--- src/rtl/demux_pkg.sv ---
// Shared constants and types for the 1-to-8 registered demultiplexer.
package demux_pkg;

    localparam int unsigned SEL_W = 3;
    localparam int unsigned N_OUT = 8;

    localparam logic [SEL_W-1:0] SEL_OUT1 = 3'd0;
    localparam logic [SEL_W-1:0] SEL_OUT2 = 3'd1;
    localparam logic [SEL_W-1:0] SEL_OUT3 = 3'd2;
    localparam logic [SEL_W-1:0] SEL_OUT4 = 3'd3;
    localparam logic [SEL_W-1:0] SEL_OUT5 = 3'd4;
    localparam logic [SEL_W-1:0] SEL_OUT6 = 3'd5;
    localparam logic [SEL_W-1:0] SEL_OUT7 = 3'd6;
    localparam logic [SEL_W-1:0] SEL_OUT8 = 3'd7;

    typedef logic [N_OUT-1:0] onehot_t;

endpackage

--- src/rtl/demux_dec3to8.sv ---
// Combinational 3-to-8 one-hot decoder; an unknown select yields all zeros.
module demux_dec3to8
    import demux_pkg::*;
(
    input  logic [SEL_W-1:0] sel_i,
    output onehot_t          onehot_c
);

    // Case equality in simulation sends X/Z select to the all-zero default.
    always_comb begin
        onehot_c = '0;
        case (sel_i)
            SEL_OUT1: onehot_c[0] = 1'b1;
            SEL_OUT2: onehot_c[1] = 1'b1;
            SEL_OUT3: onehot_c[2] = 1'b1;
            SEL_OUT4: onehot_c[3] = 1'b1;
            SEL_OUT5: onehot_c[4] = 1'b1;
            SEL_OUT6: onehot_c[5] = 1'b1;
            SEL_OUT7: onehot_c[6] = 1'b1;
            SEL_OUT8: onehot_c[7] = 1'b1;
            default:  onehot_c = '0;
        endcase
    end

endmodule

--- src/rtl/demux_1to8.sv ---
// 1-to-8 registered demultiplexer: routes datain to the selected output one
// cycle later and clears the other seven outputs on the same edge.
module demux_1to8
    import demux_pkg::*;
#(
    parameter int unsigned WIDTH = 4
) (
    input  logic             clk,
    input  logic             rst,
    input  logic [SEL_W-1:0] select,
    input  logic [WIDTH-1:0] datain,
    output logic [WIDTH-1:0] out_1,
    output logic [WIDTH-1:0] out_2,
    output logic [WIDTH-1:0] out_3,
    output logic [WIDTH-1:0] out_4,
    output logic [WIDTH-1:0] out_5,
    output logic [WIDTH-1:0] out_6,
    output logic [WIDTH-1:0] out_7,
    output logic [WIDTH-1:0] out_8
);

    onehot_t          onehot;
    logic [WIDTH-1:0] out_d [N_OUT];
    logic [WIDTH-1:0] out_q [N_OUT];

    demux_dec3to8 u_dec (
        .sel_i    (select),
        .onehot_c (onehot)
    );

    // Each one-hot bit gates datain into its own output's next value.
    always_comb begin
        for (int i = 0; i < int'(N_OUT); i++) begin
            out_d[i] = onehot[i] ? datain : '0;
        end
    end

    always_ff @(posedge clk) begin
        if (rst) begin
            for (int i = 0; i < int'(N_OUT); i++) begin
                out_q[i] <= '0;
            end
        end else begin
            for (int i = 0; i < int'(N_OUT); i++) begin
                out_q[i] <= out_d[i];
            end
        end
    end

    assign out_1 = out_q[0];
    assign out_2 = out_q[1];
    assign out_3 = out_q[2];
    assign out_4 = out_q[3];
    assign out_5 = out_q[4];
    assign out_6 = out_q[5];
    assign out_7 = out_q[6];
    assign out_8 = out_q[7];

endmodule

--- config.mk ---
export PLATFORM = ihp-sg13g2
export DESIGN_NAME = demux_1to8
export DESIGN_NICKNAME = d
export VERILOG_FILES = /design/src/rtl/demux_pkg.sv /design/src/rtl/demux_dec3to8.sv /design/src/rtl/demux_1to8.sv
export SDC_FILE = /design/constraint.sdc
export NUM_CORES = 1
export LEC_CHECK = 0
export ABC_AREA = 1
export BUFFER_PORTS_ARGS = -buffer_cell sg13g2_buf_2
export CAP_MARGIN = 20
export CORE_AREA = 18 18 86 89
export CTS_CLUSTER_SIZE = 5
export DETAILED_ROUTE_END_ITERATION = 6
export DIE_AREA = 0 0 104 107
export PLACE_DENSITY_LB_ADDON = 0.08
export SLEW_MARGIN = 20
export SYNTH_ARGS = -nofsm -noshare
export SYNTH_HDL_FRONTEND = slang
export SYNTH_SLANG_ARGS = --single-unit
--- constraint.sdc ---
create_clock -name clk -period 1.31 [get_ports clk]
set_input_delay 0.262 -clock clk [delete_from_list [all_inputs] [get_ports clk]]
set_output_delay 0.262 -clock clk [all_outputs]
set_load 0.05 [all_outputs]
==> results of run 1 <==
==> cells by family (layout without fill, tap and decap cells) <==
kind of cell | count (synthesis) | in the layout | synth area share
other | 1 | 32 | 0.003617
buffers and inverters | 10 | 59 | 0.03255
and+or+nand+nor | 45 | 45 | 0.1826
DFF | 32 | 32 | 0.7812
==> area by class of cell <==
class                           instances  area share
Timing Repair Buffer                   41      0.1387
Inverter                                9     0.01903
Multi-Input combinational cell         45      0.1373
Clock buffer                            9     0.03059
Sequential cell                        32      0.5874
Tie cell                               32     0.08702
==> cells in the final DEF, fill, tap and decap left out <==
cell type	netlist	layout
nor2_1	20	20
nand2_1	6	6
tiehi	1	32
dfrbpq_1	32	32
nor3_1	16	16
inv_1	8	8
buf_1	0	1
nor2_2	1	1
inv_2	1	1
nand2_2	2	2
buf_2	0	49
==> layer usage <==
| layer | up-vias | GRT usage | part of all wire |
|---|---|---|---|
| Metal1 | 430 | - | - |
| Metal2 | 274 | 0.1396 | 0.58 |
| Metal3 | 4 | 0.07094 | 0.41 |
| Metal4 | 0 | 0 | 0.0059 |
| Metal5 | - | 0 | 0 |
==> power groups by stage <==
stage                     logic, mW  clock network (mW)  registers (mW)
after floorplan              0.0323                   0            1.38
after global placement       0.0883                   0            1.36
after detailed placement     0.0899                   0            1.36
after CTS                    0.0900               0.342            1.34
after global routing          0.101               0.387            1.33
final                        0.0897               0.327            1.34
==> stage by stage <==
stage	cells	util
after CTS	168	0.5796
after global routing	168	0.5796
final	168	0.5796
after detailed placement	159	0.5619
after global placement	159	0.5619
after floorplan	119	-
==> worst max-delay path by stage <==
stage / start / to / slack [ps] / depth (start not counted)
6_report: out_q[0][23]$_SDFF_PP0_ / out_6[3] / 490 / 1
5_1_grt: out_q[0][19]$_SDFF_PP0_ / out_5[3] / 430 / 1
4_1_cts: out_q[0][23]$_SDFF_PP0_ / out_6[3] / 480 / 1
3_5_place_dp: rst / out_q[0][26]$_SDFF_PP0_ / 470 / 5
3_3_place_gp: rst / out_q[0][30]$_SDFF_PP0_ / 520 / 5
2_1_floorplan: rst / out_q[0][20]$_SDFF_PP0_ / 700 / 4
==> impl_metrics.toml, run 1 <==
[drt]
wl_per_cell_um = 21.02
wl_metal3_um = 1448
dr.first_iter.drc_count = 30
route.metal4.wl_um = 21
wl_um = 3532
first_pass_iters = 3
remaining_drc_errors = 0
wl_metal2_um = 2063
vias = 708
drtAntennaViolNets = 0
viasPerCell = 4.214

[place]
place_congestion = 0.4926
dp_slack_ps = 471.3
io_buffers = 40
dpl.hpwl_um = 2783
dpl_cell_area_um2 = 2587

[final_layout]
drive_gt1_frac = 0.3155
syn2layout_area_growth_pct = 33.00
largestRegisters = "out_q x32"
fillCellCount = 266
regMostFlops = "out_q"
multi_input_area_um2 = 366.5
largest_reg_flops = 32
final-seq-area_um2 = 1568
diodes = 0
fin_nets = 179
final_area_um2 = 2669

[sta]
rsz0062_at_grt = "false"
slew_headroom = 0.9257
setup_viol = 0
drv_slew = 0
max_clock_freq_mhz = 1219
hold_violations = 0
hold_slack_ps = 229.4
period_share = 0.6261
tightest_slew_ps = 186.3
worst_slack_ps = 489.8
setup_tns_ps = 0
drv_fanout = 0
period_needed_ps = 820.2

[clock_tree]
clk_pin_slew_worst_paths_ps = 50
cts_hold_buf = 0
ctsResizeCount = 0
cts_root_buf = "buf_2"
htreeDepth = 3
cts_buffers = 9
cts_tree = "done"
postCtsSetupBuffers = 0
clockBufferDepth = 2
clock-sinks = 32

[synthesis]
synth_warnings = 1
yosysTopAreaCell = "dfrbpq_1"
syn_area_per_cell_um2 = 22.80
yosysMostFrequentCell = "dfrbpq_1"
synth_cells = 88
synth_area_um2 = 2007
synth_area_leaders = "dfrbpq_1 (78%), nor2_1 (7.2%), nor3_1 (7.2%), inv_1 (2.2%), nand2_1 (2.2%)"
synthFlopType = "dfrbpq_1"
yosys-top-cells-count = "dfrbpq_1 (32), nor2_1 (20), nor3_1 (16), inv_1 (8), nand2_1 (6)"
seq_area_frac_synth = 0.7812
synth_top_cell_area_share = 0.7812
synth.distinct_cells = 10
synth_seq_cells = 32

[global_route]
grt-ovfl-total = 0
antenna_found_initial = 0
grt_max_degree = 9
grt_pass1_vias = 764
grt_first_pass_wirelength_um = 5378
grt_util_all_layers = 0.05001

[hold_path]
min_path_type = "input port to register"
hold_depth = 3
hp-start = "select[2]"
holdPathEnd = "out_q[0][23]$_SDFF_PP0_"

[setup_path]
slowest_stage = "dfrbpq_1"
cp-end-kind = "output pin"
path_cells = "buf_2"
criticalPathCategory = "register to output pin"
path_delay_family = "flip-flops"
path_buf_inv = 1
critical_path_required_ps = 1050
arrival_ps = 560
critPathLaunchType = "register"
cp_max_fo = 1
slowest_delay_ps = 190

[die]
core_region_area_um2 = 4605
die_h_um = 107
die_area_um2 = 11130
rows = 18
initial_utilization = 0.4358
io_pins = 41
die_w_um = 104
num_tap_cells = 0

[run]
cap_violations = 0

[status]
status = "completed"

[power]
p_int_mw = 1.490
p_per_area_nw_per_um2 = 657.3
pwr-share-clk = 0.186
switching_share = 0.1505
seqPwrFrac = 0.762
power.switching_uw = 264.0
ir_worst_vdd_uv = 3216
p_leak_nw = 129.5
total_power_mw = 1.754
combPwrFrac = 0.051
Power figures use the tool's default switching activity.
==> run 2: changes to the inputs <==
Clock period 1.31 ns to 0.8 ns, I/O delays scaled along.
==> impl_metrics.toml, run 2 (synthesis results as in run 1) <==
[status]
status = "completed"

[hold_path]
hp-start = "select[2]"
hold_depth = 3
holdPathEnd = "out_q[0][22]$_SDFF_PP0_"
min_path_type = "input port to register"

[final_layout]
diodes = 0
final-seq-area_um2 = 1568
largestRegisters = "out_q x32"
final_area_um2 = 2671
multi_input_area_um2 = 366.5
layout_common_cells = "buf_2 (50), dfrbpq_1 (32), tiehi (32)"
largest_reg_flops = 32
fin_nets = 179
final_common_cell = "buf_2"
syn2layout_area_growth_pct = 33.09
regMostFlops = "out_q"
drive_gt1_frac = 0.3214
fillCellCount = 262

[sta]
drv_slew = 0
drv_fanout = 0
setup_tns_ps = 0
slew_headroom = 0.9244
tightest_slew_ps = 189.5
worst_slack_ps = 75.35
max_clock_freq_mhz = 1380
period_share = 0.9058
setup_viol = 0
rsz0062_at_grt = "false"
hold_slack_ps = 132.6
period_needed_ps = 724.7
hold_violations = 0

[power]
pwr-share-clk = 0.189
combPwrFrac = 0.051
p_per_area_nw_per_um2 = 1080
power.switching_uw = 444.3
p_leak_nw = 128.7
total_power_mw = 2.884
ir_worst_vdd_uv = 5837
switching_share = 0.1540
p_int_mw = 2.440
seqPwrFrac = 0.759

[setup_path]
path_delay_family = "flip-flops"
path_cells = "buf_2"
arrival_ps = 560
criticalPathCategory = "register to output pin"
critical_path_required_ps = 640
slowest_stage = "dfrbpq_1"
cp_max_fo = 1
cp-end-kind = "output pin"
critPathLaunchType = "register"
path_buf_inv = 1
slowest_delay_ps = 190

[global_route]
grt_util_all_layers = 0.05069
grt_max_degree = 9
grt_pass1_vias = 837
grt-ovfl-total = 0
antenna_found_initial = 0
grt_first_pass_wirelength_um = 5572

[die]
num_tap_cells = 0
die_w_um = 104
initial_utilization = 0.4358
die_area_um2 = 11130
core_region_area_um2 = 4605
io_pins = 41
rows = 18
die_h_um = 107

[clock_tree]
postCtsSetupBuffers = 0
ctsResizeCount = 0
cts_buffers = 9
clockBufferDepth = 2
cts_hold_buf = 0
clk_pin_slew_worst_paths_ps = 50
cts_tree = "done"
htreeDepth = 3
clock-sinks = 32
cts_root_buf = "buf_2"

[place]
dp_slack_ps = 91.27
io_buffers = 40
dpl.hpwl_um = 2766
dpl_cell_area_um2 = 2589
place_congestion = 0.4926

[drt]
drtAntennaViolNets = 0
vias = 736
wl_per_cell_um = 21.42
remaining_drc_errors = 0
first_pass_iters = 4
viasPerCell = 4.381
wl_um = 3599
dr.first_iter.drc_count = 31

[run]
cap_violations = 0
## run 2: cell types whose count changed in the layout (fill, tap and decap cells not counted)
cell	before	now
buf_1	1	0
buf_2	49	50
## run 2: through the flow
stage               utilization  std cells
finish                   0.5800        168
global route             0.5800        168
CTS                      0.5800        168
detailed placement       0.5623        159
global placement         0.5623        159
floorplan                     -        119
## run 2: worst max-delay path by stage
stage                            start                      end  slack (ps)  depth (start not counted)
4_1_cts        out_q[0][28]$_SDFF_PP0_                 out_8[0]          50                          1
3_5_place_dp                       rst  out_q[0][25]$_SDFF_PP0_          90                          5
3_3_place_gp                       rst  out_q[0][25]$_SDFF_PP0_         120                          5
5_1_grt        out_q[0][28]$_SDFF_PP0_                 out_8[0]          20                          1
6_report       out_q[0][28]$_SDFF_PP0_                 out_8[0]          80                          1
2_1_floorplan                      rst  out_q[0][20]$_SDFF_PP0_         290                          4
## run 2: metal layers
layer | wire length (um) | global-route usage | share of wire
Metal2 | 1931 | 0.1300 | 0.54
Metal3 | 1658 | 0.08009 | 0.46
Metal4 | 10 | 0 | 0.0028
Metal5 | 0 | 0 | 0
## run 2: power groups by stage
stage	logic, mW	clock network [mW]	registers (mW)
2_1_floorplan	0.0528	0	2.26
3_3_place_gp	0.146	0	2.22
3_5_place_dp	0.147	0	2.22
4_1_cts	0.148	0.568	2.19
5_1_grt	0.165	0.623	2.19
6_report	0.148	0.547	2.19
## run 2: area by class of cell
class | count | share of cell area
inverters | 9 | 0.01902
tie cells | 32 | 0.08696
multi-input cells | 45 | 0.1372
flip-flops and latches | 32 | 0.5870
clock buffers | 9 | 0.03057
repair buffers | 41 | 0.1393
==> run 3: changes to the inputs <==
Settings changed: ABC_AREA 1 to unset, CORE_AREA 18 18 86 89 to 18 18 88 91, DIE_AREA 0 0 104 107 to 0 0 106 109.
==> impl_metrics.toml, run 3 <==
[global_route]
antenna_found_initial = 0
grt-ovfl-total = 0
grt_util_all_layers = 0.04707
grt_max_degree = 9
grt_first_pass_wirelength_um = 5378
grt_pass1_vias = 724

[power]
seqPwrFrac = 0.705
p_leak_nw = 151.2
p_per_area_nw_per_um2 = 1119
pwr-share-clk = 0.243
combPwrFrac = 0.052
ir_worst_vdd_uv = 4430
switching_share = 0.1505
p_int_mw = 2.647
power.switching_uw = 469.2

[setup_path]
criticalPathCategory = "register to output pin"
critical_path_required_ps = 640
slowest_delay_ps = 180
arrival_ps = 540
path_cells = "buf_2"
critPathLaunchType = "register"
path_buf_inv = 1
path_delay_family = "flip-flops"
slowest_stage = "dfrbpq_1"
cp_max_fo = 1
cp-end-kind = "output pin"

[sta]
hold_slack_ps = 158.7
tightest_slew_ps = 180.6
drv_slew = 0
period_needed_ps = 704.8
drv_fanout = 0
setup_tns_ps = 0
setup_viol = 0
max_clock_freq_mhz = 1419
slew_headroom = 0.9280
rsz0062_at_grt = "false"
hold_violations = 0
period_share = 0.8809

[synthesis]
yosys-top-cells-count = "dfrbpq_1 (32), nor2_1 (16), nor3_2 (10), nor3_1 (6)"
synth_area_um2 = 2103
synthFlopType = "dfrbpq_1"
seq_area_frac_synth = 0.7455
synth_top_cell_area_share = 0.7455
synth_cells = 81
synth_seq_cells = 32
yosysMostFrequentCell = "dfrbpq_1"
synth.distinct_cells = 14
synth_area_leaders = "dfrbpq_1 (75%), nor3_2 (7.8%), nor2_1 (5.5%), nor3_1 (2.6%), nand3b_1 (2.4%)"
synth_warnings = 1
yosysTopAreaCell = "dfrbpq_1"
syn_area_per_cell_um2 = 25.96

[drt]
drtAntennaViolNets = 0
route.metal4.wl_um = 21
viasPerCell = 4.354
wl_per_cell_um = 22.34
wl_metal2_um = 2286
vias = 701
wl_metal3_um = 1290
dr.first_iter.drc_count = 39
remaining_drc_errors = 0
wl_um = 3597
first_pass_iters = 4

[final_layout]
fillCellCount = 277
fin_nets = 172
layout_common_cells = "buf_2 (42), dfrbpq_1 (32), tiehi (32)"
diodes = 0
final_area_um2 = 2785
syn2layout_area_growth_pct = 32.44
regMostFlops = "out_q"
drive_gt1_frac = 0.3975
largestRegisters = "out_q x32"
final_common_cell = "buf_2"
largest_reg_flops = 32

[die]
io_pins = 41
initial_utilization = 0.4207
num_tap_cells = 0
die_w_um = 106
die_area_um2 = 11550
rows = 19
die_h_um = 109
core_region_area_um2 = 4999

[clock_tree]
clockBufferDepth = 2
cts_buffers = 9
clock-sinks = 32
htreeDepth = 3
cts_root_buf = "buf_4"
postCtsSetupBuffers = 0
clk_pin_slew_worst_paths_ps = 40
cts_tree = "done"
cts_hold_buf = 0
ctsResizeCount = 0

[place]
place_congestion = 0.4570
io_buffers = 40
dpl_cell_area_um2 = 2654
dpl.hpwl_um = 2795

[hold_path]
min_path_type = "input port to register"

[status]
status = "completed"

[run]
cap_violations = 0
-- run 3: changes by cell type after synthesis, moves of 2 or more --
cell / previous run / this run
nand3b_1: 0 / 4
nor3_1: 16 / 6
inv_1: 8 / 4
nor3_2: 0 / 10
or2_1: 0 / 2
nor2_1: 20 / 16
nand2_1: 6 / 0
-- run 3: metal layers --
metal	track usage	vias up	part of all wire
Metal4	0	0	0.0058
Metal3	0.06150	4	0.36
Metal1	-	420	-
Metal5	0	-	0
Metal2	0.1346	277	0.64
-- run 3: cell type report --
cell class / instances / area, um2 / area share
tie cells: 32 / 232.2 / 0.08339
flip-flops and latches: 32 / 1568 / 0.5629
repair buffers: 43 / 395.5 / 0.1420
multi-input cells: 41 / 437.3 / 0.1570
clock buffers: 9 / 130.6 / 0.04691
inverters: 4 / 21.77 / 0.007818
-- run 3: final timing paths --
kind | startpoint | end | slack [ps] | cells after the start
max | out_q[0][8]$_SDFF_PP0_ | out_3[0] | 100 | 1
min | datain[2] | out_q[0][18]$_SDFF_PP0_ | 160 | 3
-- run 3: kinds of logic after synthesis --
family	count (synthesis)	synth area share
other	1	0.003451
AND/OR/NAND/NOR	41	0.2079
buffers and inverters	7	0.04314
flip-flops	32	0.7455
-- run 3: power groups by stage --
stage | clock network (mW) | logic [mW] | registers [mW]
floorplan | 0 | 0.0743 | 2.26
global placement | 0 | 0.160 | 2.22
detailed placement | 0 | 0.161 | 2.22
CTS | 0.785 | 0.161 | 2.20
global route | 0.843 | 0.178 | 2.20
finish | 0.758 | 0.161 | 2.20
-- run 3: stage by stage --
step	util	cells	power (mW)	setup WS, ps
3_5_place_dp	0.5310	152	2.382	27.90
5_1_grt	0.5572	161	3.217	54.94
6_report	0.5572	161	3.117	95.24
3_3_place_gp	0.5310	152	2.381	61.70
2_1_floorplan	-	112	2.337	171.3
4_1_cts	0.5572	161	3.143	83.77
